==> src/rtl/axi_lite_master_if.sv <==
// Bundle of the command/response port and the five AXI-Lite channels around axi_lite_master.
// The master modport is the block's view; the slave modport is the view of whatever drives it.
interface axi_lite_master_if #(
    parameter int ADDR_WIDTH = 32,
    parameter int DATA_WIDTH = 32
);
    logic                  CMD_VALID;
    logic                  CMD_READY;
    logic                  CMD_WRITE;
    logic [ADDR_WIDTH-1:0] CMD_ADDR;
    logic [DATA_WIDTH-1:0] CMD_WDATA;

    logic                  RSP_VALID;
    logic                  RSP_READY;
    logic [DATA_WIDTH-1:0] RSP_RDATA;
    logic                  RSP_TIMEOUT;

    logic [ADDR_WIDTH-1:0] ARADDR;
    logic                  ARVALID;
    logic                  ARREADY;
    logic [DATA_WIDTH-1:0] RDATA;
    logic                  RVALID;
    logic                  RREADY;
    logic [ADDR_WIDTH-1:0] AWADDR;
    logic                  AWVALID;
    logic                  AWREADY;
    logic [DATA_WIDTH-1:0] WDATA;
    logic                  WVALID;
    logic                  WREADY;
    logic                  BVALID;
    logic                  BREADY;

    modport master (
        input  CMD_VALID, CMD_WRITE, CMD_ADDR, CMD_WDATA,
        output CMD_READY,
        output RSP_VALID, RSP_RDATA, RSP_TIMEOUT,
        input  RSP_READY,
        output ARADDR, ARVALID,
        input  ARREADY,
        input  RDATA, RVALID,
        output RREADY,
        output AWADDR, AWVALID,
        input  AWREADY,
        output WDATA, WVALID,
        input  WREADY,
        input  BVALID,
        output BREADY
    );

    modport slave (
        output CMD_VALID, CMD_WRITE, CMD_ADDR, CMD_WDATA,
        input  CMD_READY,
        input  RSP_VALID, RSP_RDATA, RSP_TIMEOUT,
        output RSP_READY,
        input  ARADDR, ARVALID,
        output ARREADY,
        output RDATA, RVALID,
        input  RREADY,
        input  AWADDR, AWVALID,
        output AWREADY,
        input  WDATA, WVALID,
        output WREADY,
        output BVALID,
        input  BREADY
    );
endinterface

==> src/rtl/axi_lite_master.sv <==
// Single-outstanding AXI-Lite master: turns one command into one read or write burst-free
// transaction, aborts on a stall longer than TIMEOUT_CYCLES, and holds the result until taken.
module axi_lite_master #(
    parameter int ADDR_WIDTH     = 32,
    parameter int DATA_WIDTH     = 32,
    parameter int TIMEOUT_CYCLES = 64
) (
    input  logic              ACLK,
    input  logic              ARESET,
    axi_lite_master_if.master bus
);
    typedef enum logic [2:0] {IDLE, RD, WR, WRESP, DONE} state_t;

    localparam int              CNT_W   = $clog2(TIMEOUT_CYCLES + 1);
    localparam logic [CNT_W-1:0] CNT_MAX = CNT_W'(TIMEOUT_CYCLES);

    state_t                state_q, state_d;
    logic [CNT_W-1:0]      cnt_q, cnt_d, cnt_inc;
    logic [ADDR_WIDTH-1:0] addr_q, addr_d;
    logic [DATA_WIDTH-1:0] wdata_q, wdata_d;
    logic [DATA_WIDTH-1:0] rsp_rdata_q, rsp_rdata_d;
    logic                  arvalid_q, arvalid_d;
    logic                  rready_q, rready_d;
    logic                  awvalid_q, awvalid_d;
    logic                  wvalid_q, wvalid_d;
    logic                  bready_q, bready_d;
    logic                  rsp_valid_q, rsp_valid_d;
    logic                  rsp_timeout_q, rsp_timeout_d;
    logic                  ar_done_q, ar_done_d;
    logic                  r_done_q, r_done_d;
    logic                  aw_done_q, aw_done_d;
    logic                  w_done_q, w_done_d;
    logic                  expire, abort;

    logic ar_hs, r_hs, aw_hs, w_hs, b_hs;
    assign ar_hs = arvalid_q && bus.ARREADY;
    assign r_hs  = rready_q  && bus.RVALID;
    assign aw_hs = awvalid_q && bus.AWREADY;
    assign w_hs  = wvalid_q  && bus.WREADY;
    assign b_hs  = bready_q  && bus.BVALID;

    // cnt_inc is the number of bus cycles including the current one
    assign cnt_inc = (cnt_q == CNT_MAX) ? cnt_q : cnt_q + 1'b1;
    assign expire  = (cnt_inc == CNT_MAX);

    always_comb begin
        // NOTE: every signal driven here gets a default first, so no path can infer a latch.
        state_d       = state_q;
        cnt_d         = cnt_q;
        addr_d        = addr_q;
        wdata_d       = wdata_q;
        rsp_rdata_d   = rsp_rdata_q;
        arvalid_d     = arvalid_q;
        rready_d      = rready_q;
        awvalid_d     = awvalid_q;
        wvalid_d      = wvalid_q;
        bready_d      = bready_q;
        rsp_valid_d   = rsp_valid_q;
        rsp_timeout_d = rsp_timeout_q;
        ar_done_d     = ar_done_q;
        r_done_d      = r_done_q;
        aw_done_d     = aw_done_q;
        w_done_d      = w_done_q;
        abort         = 1'b0;

        unique case (state_q)
            IDLE: begin
                if (bus.CMD_VALID) begin
                    addr_d      = bus.CMD_ADDR;
                    wdata_d     = bus.CMD_WDATA;
                    rsp_rdata_d = '0;
                    cnt_d       = '0;
                    ar_done_d   = 1'b0;
                    r_done_d    = 1'b0;
                    aw_done_d   = 1'b0;
                    w_done_d    = 1'b0;
                    if (bus.CMD_WRITE) begin
                        state_d   = WR;
                        awvalid_d = 1'b1;
                        wvalid_d  = 1'b1;
                    end else begin
                        state_d   = RD;
                        arvalid_d = 1'b1;
                        rready_d  = 1'b1;
                    end
                end
            end
            RD: begin
                cnt_d     = cnt_inc;
                ar_done_d = ar_done_q | ar_hs;
                r_done_d  = r_done_q | r_hs;
                if (ar_hs) arvalid_d = 1'b0;
                if (r_hs && !r_done_q) rsp_rdata_d = bus.RDATA;
                if (ar_done_d && r_done_d) begin
                    state_d     = DONE;
                    rready_d    = 1'b0;
                    rsp_valid_d = 1'b1;
                end else if (expire) begin
                    abort = 1'b1;
                end
            end
            WR: begin
                cnt_d     = cnt_inc;
                aw_done_d = aw_done_q | aw_hs;
                w_done_d  = w_done_q | w_hs;
                if (aw_hs) awvalid_d = 1'b0;
                if (w_hs)  wvalid_d  = 1'b0;
                if (aw_done_d && w_done_d) begin
                    state_d  = WRESP;
                    bready_d = 1'b1;
                end else if (expire) begin
                    abort = 1'b1;
                end
            end
            WRESP: begin
                cnt_d = cnt_inc;
                if (b_hs) begin
                    state_d     = DONE;
                    bready_d    = 1'b0;
                    rsp_valid_d = 1'b1;
                end else if (expire) begin
                    abort = 1'b1;
                end
            end
            DONE: begin
                if (bus.RSP_READY) begin
                    state_d       = IDLE;
                    rsp_valid_d   = 1'b0;
                    rsp_timeout_d = 1'b0;
                end
            end
            default: state_d = IDLE;
        endcase

        // A handshake completing on the expiry edge took the normal exit above instead
        if (abort) begin
            state_d       = DONE;
            arvalid_d     = 1'b0;
            rready_d      = 1'b0;
            awvalid_d     = 1'b0;
            wvalid_d      = 1'b0;
            bready_d      = 1'b0;
            rsp_valid_d   = 1'b1;
            rsp_timeout_d = 1'b1;
            rsp_rdata_d   = '0;
        end
    end

    // NOTE: sequential state uses non-blocking assignments so every register samples pre-edge values.
    always_ff @(posedge ACLK or posedge ARESET) begin
        if (ARESET) begin
            state_q       <= IDLE;
            cnt_q         <= '0;
            addr_q        <= '0;
            wdata_q       <= '0;
            rsp_rdata_q   <= '0;
            arvalid_q     <= 1'b0;
            rready_q      <= 1'b0;
            awvalid_q     <= 1'b0;
            wvalid_q      <= 1'b0;
            bready_q      <= 1'b0;
            rsp_valid_q   <= 1'b0;
            rsp_timeout_q <= 1'b0;
            ar_done_q     <= 1'b0;
            r_done_q      <= 1'b0;
            aw_done_q     <= 1'b0;
            w_done_q      <= 1'b0;
        end else begin
            state_q       <= state_d;
            cnt_q         <= cnt_d;
            addr_q        <= addr_d;
            wdata_q       <= wdata_d;
            rsp_rdata_q   <= rsp_rdata_d;
            arvalid_q     <= arvalid_d;
            rready_q      <= rready_d;
            awvalid_q     <= awvalid_d;
            wvalid_q      <= wvalid_d;
            bready_q      <= bready_d;
            rsp_valid_q   <= rsp_valid_d;
            rsp_timeout_q <= rsp_timeout_d;
            ar_done_q     <= ar_done_d;
            r_done_q      <= r_done_d;
            aw_done_q     <= aw_done_d;
            w_done_q      <= w_done_d;
        end
    end

    assign bus.CMD_READY   = (state_q == IDLE);
    assign bus.RSP_VALID   = rsp_valid_q;
    assign bus.RSP_RDATA   = rsp_rdata_q;
    assign bus.RSP_TIMEOUT = rsp_timeout_q;
    assign bus.ARADDR      = addr_q;
    assign bus.ARVALID     = arvalid_q;
    assign bus.RREADY      = rready_q;
    assign bus.AWADDR      = addr_q;
    assign bus.AWVALID     = awvalid_q;
    assign bus.WDATA       = wdata_q;
    assign bus.WVALID      = wvalid_q;
    assign bus.BREADY      = bready_q;
endmodule

==> src/flat_wrapper.sv <==
// flat-port wrapper written by rule: the top's interface ports become plain ports
module axi_lite_master_flat 
#(
    parameter int ADDR_WIDTH     = 32,
    parameter int DATA_WIDTH     = 32,
    parameter int TIMEOUT_CYCLES = 64
)
  (ACLK, ARESET, bus_CMD_VALID, bus_CMD_WRITE, bus_CMD_ADDR, bus_CMD_WDATA, bus_CMD_READY, bus_RSP_VALID, bus_RSP_RDATA, bus_RSP_TIMEOUT, bus_RSP_READY, bus_ARADDR, bus_ARVALID, bus_ARREADY, bus_RDATA, bus_RVALID, bus_RREADY, bus_AWADDR, bus_AWVALID, bus_AWREADY, bus_WDATA, bus_WVALID, bus_WREADY, bus_BVALID, bus_BREADY);
  axi_lite_master_if #(.ADDR_WIDTH(ADDR_WIDTH), .DATA_WIDTH(DATA_WIDTH)) bus_i ();
  input  logic ACLK;
  input  logic ARESET;
  input wire logic [$bits(bus_i.CMD_VALID)-1:0] bus_CMD_VALID;
  input wire logic [$bits(bus_i.CMD_WRITE)-1:0] bus_CMD_WRITE;
  input wire logic [$bits(bus_i.CMD_ADDR)-1:0] bus_CMD_ADDR;
  input wire logic [$bits(bus_i.CMD_WDATA)-1:0] bus_CMD_WDATA;
  output wire logic [$bits(bus_i.CMD_READY)-1:0] bus_CMD_READY;
  output wire logic [$bits(bus_i.RSP_VALID)-1:0] bus_RSP_VALID;
  output wire logic [$bits(bus_i.RSP_RDATA)-1:0] bus_RSP_RDATA;
  output wire logic [$bits(bus_i.RSP_TIMEOUT)-1:0] bus_RSP_TIMEOUT;
  input wire logic [$bits(bus_i.RSP_READY)-1:0] bus_RSP_READY;
  output wire logic [$bits(bus_i.ARADDR)-1:0] bus_ARADDR;
  output wire logic [$bits(bus_i.ARVALID)-1:0] bus_ARVALID;
  input wire logic [$bits(bus_i.ARREADY)-1:0] bus_ARREADY;
  input wire logic [$bits(bus_i.RDATA)-1:0] bus_RDATA;
  input wire logic [$bits(bus_i.RVALID)-1:0] bus_RVALID;
  output wire logic [$bits(bus_i.RREADY)-1:0] bus_RREADY;
  output wire logic [$bits(bus_i.AWADDR)-1:0] bus_AWADDR;
  output wire logic [$bits(bus_i.AWVALID)-1:0] bus_AWVALID;
  input wire logic [$bits(bus_i.AWREADY)-1:0] bus_AWREADY;
  output wire logic [$bits(bus_i.WDATA)-1:0] bus_WDATA;
  output wire logic [$bits(bus_i.WVALID)-1:0] bus_WVALID;
  input wire logic [$bits(bus_i.WREADY)-1:0] bus_WREADY;
  input wire logic [$bits(bus_i.BVALID)-1:0] bus_BVALID;
  output wire logic [$bits(bus_i.BREADY)-1:0] bus_BREADY;
  assign bus_i.CMD_VALID = bus_CMD_VALID;
  assign bus_i.CMD_WRITE = bus_CMD_WRITE;
  assign bus_i.CMD_ADDR = bus_CMD_ADDR;
  assign bus_i.CMD_WDATA = bus_CMD_WDATA;
  assign bus_CMD_READY = bus_i.CMD_READY;
  assign bus_RSP_VALID = bus_i.RSP_VALID;
  assign bus_RSP_RDATA = bus_i.RSP_RDATA;
  assign bus_RSP_TIMEOUT = bus_i.RSP_TIMEOUT;
  assign bus_i.RSP_READY = bus_RSP_READY;
  assign bus_ARADDR = bus_i.ARADDR;
  assign bus_ARVALID = bus_i.ARVALID;
  assign bus_i.ARREADY = bus_ARREADY;
  assign bus_i.RDATA = bus_RDATA;
  assign bus_i.RVALID = bus_RVALID;
  assign bus_RREADY = bus_i.RREADY;
  assign bus_AWADDR = bus_i.AWADDR;
  assign bus_AWVALID = bus_i.AWVALID;
  assign bus_i.AWREADY = bus_AWREADY;
  assign bus_WDATA = bus_i.WDATA;
  assign bus_WVALID = bus_i.WVALID;
  assign bus_i.WREADY = bus_WREADY;
  assign bus_i.BVALID = bus_BVALID;
  assign bus_BREADY = bus_i.BREADY;
  axi_lite_master #(.ADDR_WIDTH(ADDR_WIDTH), .DATA_WIDTH(DATA_WIDTH), .TIMEOUT_CYCLES(TIMEOUT_CYCLES)) u_core (.ACLK(ACLK), .ARESET(ARESET), .bus(bus_i));
endmodule
==> config.mk <==
export PLATFORM = ihp-sg13g2
export DESIGN_NAME = axi_lite_master_flat
export DESIGN_NICKNAME = d
export VERILOG_FILES = /design/src/rtl/axi_lite_master_if.sv /design/src/rtl/axi_lite_master.sv /design/src/flat_wrapper.sv
export SDC_FILE = /design/constraint.sdc
export NUM_CORES = 1
export LEC_CHECK = 0
export BUFFER_PORTS_ARGS = -buffer_cell sg13g2_buf_2
export CAP_MARGIN = 5
export CORE_MARGIN = 25
export CORE_UTILIZATION = 49
export CTS_BUF_LIST = sg13g2_buf_16
export DETAILED_ROUTE_END_ITERATION = 10
export PLACE_DENSITY = 0.82
export SLEW_MARGIN = 20
export SYNTH_ARGS = -nofsm -noshare
export SYNTH_HDL_FRONTEND = slang
export SYNTH_SLANG_ARGS = --single-unit
==> constraint.sdc <==
create_clock -name ACLK -period 2.6 [get_ports ACLK]
set_input_delay 0.13 -clock ACLK [delete_from_list [all_inputs] [get_ports ACLK]]
set_output_delay 0.13 -clock ACLK [all_outputs]
set_load 0.02 [all_outputs]
### Word-level counts from Yosys, hierarchy flattened

Index checks and enable logic that the tools add are counted.

| storage, ports and cells | value |
|---|---|
| input bits | 106 |
| flip-flop bits (word level) | 117 |
| word-level logic and storage cells | 124 |
| RAM bits | 0 |
| output and inout port bits | 136 |
| memories | 0 |
| memory bits (read-only) | 0 |
| bits in latches | 0 |

| operators by class | value |
|---|---|
| multiplexer cells | 52 |
| bitwise operators | 4 |
| order comparisons | 0 |
| eq/ne operators | 18 |
| reductions and logical operators | 33 |
| div/mod/pow operators | 0 |
| add/sub/neg operators | 1 |
| shift operators | 0 |
| multipliers | 0 |

Operators by type and width:

| cell | number |
|---|---|
| $mux 32 | 3 |
| $pmux 32 s2 | 1 |
| $mux 1 | 26 |
| $ne 3x1->1 const B | 7 |
| $reduce_and 4->1 | 5 |
| $mux 3 | 6 |
| $pmux 1 s2 | 9 |
| $pmux 3 s5 | 1 |
| $eq 7x7->1 const B | 2 |
| $mux 7 | 2 |
| $pmux 7 s2 | 1 |
| $ne 3x2->1 const B | 4 |
| $reduce_and 2->1 | 5 |
| $reduce_bool 2->1 | 5 |
| $reduce_bool 3->1 | 3 |
| $logic_and 1x1->1 | 8 |
| $add 7x1->7 const B | 1 |
| $eq 3x2->1 const B | 2 |
| $pmux 1 s3 | 2 |
| $reduce_and 3->1 | 2 |
| $reduce_and 5->1 | 1 |
| $or 1x1->1 | 4 |
| $reduce_bool 4->1 | 1 |
| $eq 3x1->1 const B | 1 |
| other kinds (6) | 6 |

### Longest topological paths before layout

Gate-level depths: netlist (run 1).

| logic depth | value |
|---|---|
| word-level depth | 8 |
| depth in mapped cells | 10 |
| gate-level depth less buffers | 5 |

### Worst setup path before layout (run 1)

OpenSTA, ideal clock, no wires.

| path | value |
|---|---|
| kind | reg-to-reg |
| from | register u_core.state_q[0] |
| to | register u_core.addr_q[0], in the netlist u_core.bus.ARADDR[0] |
| period minus slack after synthesis | 1414 ps |
| setup time | 122 ps |
| buffers on the path | 4 |
| setup slack | 1186 ps |
| arrival | 1292 ps |
| cell stages (with the launch flop) | 8 |
| path through | dfrbpq_1 -> buf_1 -> nor3_1 -> and2_1 -> buf_1 -> buf_2 -> buf_2 -> mux2_1 |

| on the way | value |
|---|---|
| cells in the longest elaborated chain, start to end | 2 |

RTL lines:

| what | RTL line | source |
|---|---|---|
| start: declaration | axi_lite_master.sv:17 | `state_t state_q, state_d;` |
| start signal: assignment | axi_lite_master.sv:169 | `state_q <= state_d;` |
| $logic_not 3->1 | -- |  |
| named net bus_CMD_READY | flat_wrapper.sv:16 | `output wire logic [$bits(bus_i.CMD_READY)-1:0] bus_CMD_READY;` |
| $reduce_and 2->1 (no source line) | -- |  |
| end signal: assignment | axi_lite_master.sv:171 | `addr_q <= addr_d;` |
| end: declaration | axi_lite_master.sv:19 | `logic [ADDR_WIDTH-1:0] addr_q, addr_d;` |

The timed path passes the listed nets, and every way through them passes these cells.
A chain may end at the register's enable or synchronous reset.

### Worst setup path in the final report (run 1)

| path | value |
|---|---|
| from | register u_core.state_q[1] |
| to | register u_core.rsp_rdata_q[4], in the netlist u_core.bus.RSP_RDATA[4] |

| on the way | value |
|---|---|
| cells in the longest elaborated chain, start to end | 4 |
| elaborated cells on any way between the ends | 11 |
| those cells by class | 5 x eq/ne; 3 x mux; 3 x reduce/logical |

RTL lines:

| what | RTL line | source |
|---|---|---|
| $eq 3x2->1 / $eq 3x1->1 (equally long branches) | axi_lite_master.sv:66 | `unique case (state_q)` |
| $pmux 1 s3 | axi_lite_master.sv:66 |  |
| $ne 3x1->1 (no source line) (tied with other cells) | -- |  |
| $reduce_and 3->1 (no source line) | -- |  |
| end signal: assignment | axi_lite_master.sv:173 | `rsp_rdata_q <= rsp_rdata_d;` |
| end: declaration | axi_lite_master.sv:21 | `logic [DATA_WIDTH-1:0] rsp_rdata_q, rsp_rdata_d;` |

Parallel ways exist; a longest one is shown, timed or not.

==> results of run 1 <==
-- layer usage --
metal / vias up / track usage, %
Metal1: 2232 / -
Metal2: 2153 / 23.3
Metal3: 80 / 15.7
Metal4: 2 / 0.0738
Metal5: - / 0
-- state kept, by name, summed over array words and instances (netlist names), 3 cells and up --
| name | cells |
|---|---|
| u_core.bus.ARADDR | 32 |
| u_core.cnt_q | 7 |
| u_core.bus.WDATA | 32 |
| u_core.state_q | 3 |
| u_core.bus.RSP_RDATA | 32 |
-- layout make-up --
class	count	area, um^2	area share (%)
flip-flops and latches	117	5730	41.4
multi-input cells	278	3150	22.8
repair buffers	292	2600	18.8
clock buffers	49	2220	16.1
inverters	11	61.7	0.446
clock inverters	11	59.9	0.433
-- power by group through the flow --
| stage | combinational, mW | clock (mW) | sequential [mW] |
|---|---|---|---|
| 5_1_grt | 2.95 | 3.74 | 4.01 |
| 2_1_floorplan | 1.40 | 0 | 4.28 |
| 3_3_place_gp | 2.67 | 0 | 3.89 |
| 3_5_place_dp | 2.72 | 0 | 3.92 |
| 4_1_cts | 2.77 | 3.64 | 3.94 |
| 6_report | 2.75 | 3.63 | 3.94 |
-- metrics by stage --
stage	cell area [um^2]	worst slack [ns]	instances	total power, mW	utilization [%]
after global placement	11500	0.848	695	6.56	60.7
after detailed placement	11500	0.717	695	6.64	60.7
final	13800	0.667	758	10.3	73.0
after floorplan	9620	0.257	471	5.68	-
after CTS	13800	0.695	755	10.4	72.8
after global routing	13800	0.498	758	10.7	73.0
-- worst register-to-register path: stages, from the launching register on --
cell and delay [ns]:
dfrbpq_1 0.22, buf_1 0.17, buf_1 0.17, o21ai_1 0.16, a221oi_1 0.30, buf_1 0.23
buf_1 0.19, buf_1 0.19, nor2_1 0.08, a21o_1 0.12
-- cells by family (layout without fill, tap and decap cells) --
family	count (synthesis)	in the layout
xor gates and xnor gates	2	2
muxes	65	65
AOI/OAI and AO/OA	78	78
DFF	117	117
buffers and inverters	76	363
and+or+nand+nor	133	133
-- cells in the mapped netlist (all sizes together) (6+ instances only) --
master,n
a21oi,15
a21o,35
inv,11
dfrbpq,117
nor2b,6
mux2,65
buf,65
nand2,43
nand3,10
o21ai,20
nor2,48
and2,6
-- how the worst min path moves through the flow --
stage,to,slack (ns),cells past startpoint
after floorplan,u_core.state_q[1],0.25,2
after global placement,u_core.bus.RSP_RDATA[27],0.30,1
after detailed placement,u_core.cnt_q[6],0.30,2
after CTS,u_core.bus.WDATA[21],0.01,2
after global routing,u_core.bus.WDATA[19],0.004,2
final,u_core.bus.WDATA[21],0.04,2
-- layout by cell type, fill, tap and decap left out, drive strengths merged --
| master | count |
|---|---|
| buf | 338 |
| dfrbpq | 117 |
| mux2 | 65 |
| nor2 | 48 |
| nand2 | 43 |
| a21o | 35 |
| inv | 22 |
| o21ai | 20 |
| a21oi | 15 |
| nand3 | 10 |
| and2 | 6 |
| nor2b | 6 |
| nor3 | 4 |
| nand4 | 4 |
| a221oi | 4 |
| or2 | 4 |
| a22oi | 4 |
| nand3b | 3 |
| dlygate4sd3 | 3 |
| xnor2 | 2 |
| nand2b | 2 |
| nor4 | 2 |
| and4 | 1 |
==> results_dict.tcl, run 1 <==
set metrics [dict create \
    syn_area_um2 9620 \
    grt_overflow 0 \
    slowest_stage "a221oi_1" \
    path_cells "buf_1 -> buf_1 -> o21ai_1 -> a221oi_1 -> buf_1 -> buf_1 -> buf_1 -> nor2_1 -> a21o_1" \
    dr_total_vias 4467 \
    avgViaCountPerCell 5.89 \
    clock_sinks 117 \
    fillers 732 \
    cts_tree "built" \
    remaining_drc_errors 0 \
    vdd_ir_drop_max_uv 8140 \
    comb_power_share_pct 26.7 \
    metal2Wirelength_mm 13.5 \
    dr.pass1.iters 4 \
    cts_buffers 49 \
    worst-path-buf-inv 5 \
    rsz0062_at_grt "no" \
    synth_comb_area_leader "multiplexers" \
    regToRegSetupSlack_ns 0.67 \
    synthSimpleGateAreaFrac_pct 11.2 \
    start_util_pct 50.8 \
    grt_usage_pct 9.58 \
    p_leak_nw 472 \
    grt_max_degree 17 \
    crit_required_ns 2.76 \
    synth_warnings 1 \
    worstMarginPinSlew_ns 0.392 \
    die-area_um2 36100 \
    clkLatencyLatePin_ns 0.29 \
    finalHoldViolations 0 \
    slew_violations 0 \
    fmax_mhz 517 \
    crit_fanout 8 \
    ys_types 29 \
    setup_tns_ns 0 \
    syn-mean-instance-area_um2 20.4 \
    drv_cap 0 \
    ctsResizeCount 0 \
    post_cts.repair.setup_buffers 0 \
    min_from "bus_CMD_WDATA[21]" \
    timing.rr.end "u_core.bus.RSP_RDATA[4]" \
    yosysTopAreaCell "dfrbpq_1" \
    synth_compound_area_share_pct 8.98 \
    ff2ff_path_depth 9 \
    power_frac_clock_pct 35.2 \
    ys_top_cells_by_area "dfrbpq_1, mux2_1, a21o_1" \
    drv_fanout 1 \
    max_stage_delay_ns 0.30 \
    max-slew-margin-rel_pct 84.4 \
    end_kind "register" \
    layout_min_cycle_time_ns 1.93 \
    synth_top_area_share_pct 59.6 \
    violations "max-fanout violations" \
    hold_path.class "in -> reg" \
    worstSetupEndpoint "u_core.bus.RSP_RDATA[4]" \
    post_drt_wl_per_cell_um 34.8 \
    io_buffer_count 241 \
    skew_ns 0.0143 \
    syn2layout_area_growth_pct 43.8 \
    cts_buffer_depth 3 \
    finalSetupViolations 0 \
    crit_path_start "u_core.state_q[1]" \
    swShare_pct 27.2 \
    cp.arrival_ns 2.09 \
    critical_path_class "reg -> reg" \
    first_iter_violations 273 \
    grt_pass1_vias 4719 \
    core_um2 18900 \
    status "finished, violations left" \
    synth-seq-cells 117 \
    cp_top_family "buffers and inverters" \
    top_layer_used "Metal5" \
    ios 242 \
    num-nets-final 855 \
    yosysSeqAreaShare_pct 59.6 \
    num_rows 36 \
    seq_power_share_pct 38.2 \
    finalWeightedCongestion 0.624 \
    p_per_area_nw_per_um2 746 \
    p_int_mw 7.51 \
    metal3_length_mm 12.4 \
    r2r_start "u_core.state_q[1]" \
    synth_nets 577 \
    drive_above_1_share_pct 38.9 \
    hold_slack_ns 0.0360 \
    crit_top_cell "buf_1" \
    synthMuxAreaShare_pct 12.3 \
    ant_nets 0 \
    die_y_um 190 \
    clk_pin_slew_worst_paths_ns 0.02 \
    n_antenna_cell 0 \
    ys.flop_type "dfrbpq_1" \
    start_kind "register" \
    cts-htree-levels 5 \
    synth_xor_area_share_pct 0.302 \
    drt-total-wl_mm 26.3 \
    hpwl_mm 19.6 \
    metal4_length_um 406 \
    die_width_um 190 \
    taps 0 \
    holdBufCountCts 0 \
    synthCells 471 \
    netSwitchingPower_mw 2.81 \
    post-route-period-util_pct 74.3 \
    antenna_found_initial 0 \
    grt_pass1_wl_mm 38.1 \
    root_buffer "buf_16" \
    crit_cells 9 \
]
No activity file was read; power rests on OpenSTA's default activity.
==> run 2: changes to the inputs <==
==> constraint.sdc (replaced) <==
create_clock -name ACLK -period 1.8 [get_ports ACLK]
set_input_delay 0.09 -clock ACLK [delete_from_list [all_inputs] [get_ports ACLK]]
set_output_delay 0.09 -clock ACLK [all_outputs]
set_load 0.02 [all_outputs]
==> run 2 against run 1 <==
  * The run still ends with max-fanout violations unresolved
  * Clock power is 46% higher
  * Sequential share of layout area shrank 2.4 points
  * Setup slack worse by 0.58 ns
  * Sequential power rose by 46%
  * Utilization rose by 4.4 points
  * Register-to-register slack worse by 0.58 ns
  * Fmax rose by 13%
  * Final cell count up 7.4%
  * Critical endpoint is now u_core.bus.RSP_RDATA[23]
  * Global-route usage rose by 1.3 points
  * Cell area rose by 6.0%
  * Via count is 13% higher
==> results_dict.tcl, run 2 (same netlist as run 1, synthesis figures left out) <==
set metrics [dict create \
    timing.rr.end "u_core.bus.RSP_RDATA[23]" \
    layout_min_cycle_time_ns 1.71 \
    worstMarginPinSlew_ns 0.312 \
    taps 0 \
    grt_max_degree 17 \
    grt_overflow 0 \
    regToRegSetupSlack_ns 0.09 \
    crit_fanout 8 \
    grt_pass1_vias 5019 \
    cts-htree-levels 5 \
    n_antenna_cell 0 \
    grt_pass1_wl_mm 43.1 \
    core_um2 18900 \
    ios 242 \
    hpwl_mm 20.1 \
    seq_power_share_pct 37.8 \
    drive_above_1_share_pct 36.9 \
    metal4_length_mm 1.38 \
    dr_total_vias 5036 \
    metal2Wirelength_mm 16.0 \
    clock_sinks 117 \
    ctsResizeCount 0 \
    min_from "bus_CMD_WDATA[0]" \
    syn2layout_area_growth_pct 52.4 \
    max_stage_delay_ns 0.26 \
    violations "max-fanout violations" \
    cts_buffers 49 \
    crit_top_cell "buf_2" \
    dr.pass1.iters 5 \
    vdd_ir_drop_max_uv 7360 \
    mostFrequentLayoutCells "buf_2, dfrbpq_1, mux2_1" \
    clkLatencyLatePin_ns 0.29 \
    num-nets-final 911 \
    worstSetupEndpoint "u_core.bus.RSP_RDATA[23]" \
    root_buffer "buf_16" \
    clk_pin_slew_worst_paths_ns 0.02 \
    drv_fanout 1 \
    end_kind "register" \
    netSwitchingPower_mw 4.34 \
    first_iter_violations 370 \
    slowest_stage "and4_1" \
    p_int_mw 10.9 \
    start_util_pct 50.8 \
    final_common_cell "buf_2" \
    finalHoldViolations 0 \
    layout.cells.non_filler 814 \
    r2r_start "u_core.cnt_q[2]" \
    finalWeightedCongestion 0.643 \
    crit_path_start "u_core.cnt_q[2]" \
    post-route-period-util_pct 95.2 \
    grt_usage_pct 10.9 \
    avgViaCountPerCell 6.19 \
    finalSetupViolations 0 \
    crit_required_ns 1.96 \
    num_rows 36 \
    status "finished, violations left" \
    swShare_pct 28.4 \
    start_kind "register" \
    cts_tree "built" \
    antenna_found_initial 0 \
    ff2ff_path_depth 8 \
    skew_ns 0.0137 \
    die-area_um2 36100 \
    max-slew-margin-rel_pct 87.6 \
    remaining_drc_errors 0 \
    multi_input_area_um2 3150 \
    cts_buffer_depth 3 \
    fmax_mhz 583 \
    drv_cap 0 \
    critical_path_class "reg -> reg" \
    register_area_um2 5730 \
    p_per_area_nw_per_um2 1040 \
    metal3_length_mm 13.8 \
    die_y_um 190 \
    slew_violations 0 \
    ant_nets 0 \
    path_cells "and4_1 -> nand4_1 -> a221oi_1 -> buf_2 -> buf_2 -> buf_1 -> nor2_1 -> a21o_1" \
    dp_cells 702 \
    finalInstanceArea_um2 14700 \
    comb_power_share_pct 27.5 \
    placedInstanceArea_um2 11500 \
    power_frac_clock_pct 34.7 \
    post_drt_wl_per_cell_um 38.2 \
    cp.arrival_ns 1.87 \
    hold_path.class "in -> reg" \
    drt-total-wl_mm 31.1 \
    fillers 650 \
    die_width_um 190 \
    p_leak_nw 446 \
    io_buffer_count 241 \
]
## run 2: cell count changes in the layout (fill, tap and decap cells not counted)
cell,before,now
buf_4,0,1
dlygate4sd3_1,3,50
inv_2,1,2
buf_1,46,51
inv_1,21,20
buf_2,242,246
buf_8,1,0
## run 2: worst min-delay path by stage
stage / cells after the start / slack (ns) / to
detailed placement: 2 / 0.28 / u_core.bus.WDATA[20]
CTS: 2 / 0.00003 / u_core.bus.WDATA[23]
global route: 2 / 0.003 / u_core.bus.WDATA[30]
floorplan: 2 / 0.21 / u_core.state_q[1]
global placement: 2 / 0.28 / u_core.bus.WDATA[14]
finish: 2 / 0.02 / u_core.bus.WDATA[0]
## run 2: what timing repair did
action,4_1_cts,5_1_grt
endpoints found under the setup margin,15,29
hold buffers,47,3
endpoints found under the hold margin,47,3
setup buffers,1,1
pin swaps,1,1
## run 2: worst max-delay path, delay by kind of cell, from the launching register on
kind            cells  cell delay, ns
simple gates        3            0.60
compound gates      2            0.33
buf+inv             3            0.44
flops               1            0.22
## run 2: final cells by class
class,count,share of cell area [%]
Sequential cell,117,39.1
Timing Repair Buffer,348,23.4
Multi-Input combinational cell,278,21.5
Clock buffer,49,15.2
Inverter,11,0.433
Clock inverter,11,0.408
## run 2: power groups by stage
stage	Combinational [mW]	Clock (mW)	Sequential (mW)
final	4.20	5.30	5.77
after global routing	4.44	5.46	5.85
after CTS	4.11	5.27	5.71
after detailed placement	3.93	0	5.69
after global placement	3.85	0	5.63
after floorplan	2.03	0	6.17
## run 2: routing by layer
layer / vias to the layer above / part of all wire (%) / track usage [%]
Metal5: - / 0 / 0
Metal2: 2474 / 51 / 27.3
Metal1: 2344 / - / -
Metal3: 218 / 44 / 17.2
Metal4: 0 / 4.4 / 0.295
## run 2: through the flow
| stage | total power, mW | util, % | TNS (ns) | hold slack (ns) | setup WS, ns |
|---|---|---|---|---|---|
| 5_1_grt | 15.8 | 77.4 | -0.0630 | 0.00282 | -0.0238 |
| 3_5_place_dp | 9.62 | 60.9 | 0 | 0.280 | 0.0391 |
| 2_1_floorplan | 8.20 | - | 0 | 0.209 | 0.386 |
| 3_3_place_gp | 9.48 | 60.9 | 0 | 0.279 | 0.160 |
| 6_report | 15.3 | 77.4 | 0 | 0.0172 | 0.0858 |
| 4_1_cts | 15.1 | 77.1 | 0 | 0.0000333 | 0.0434 |
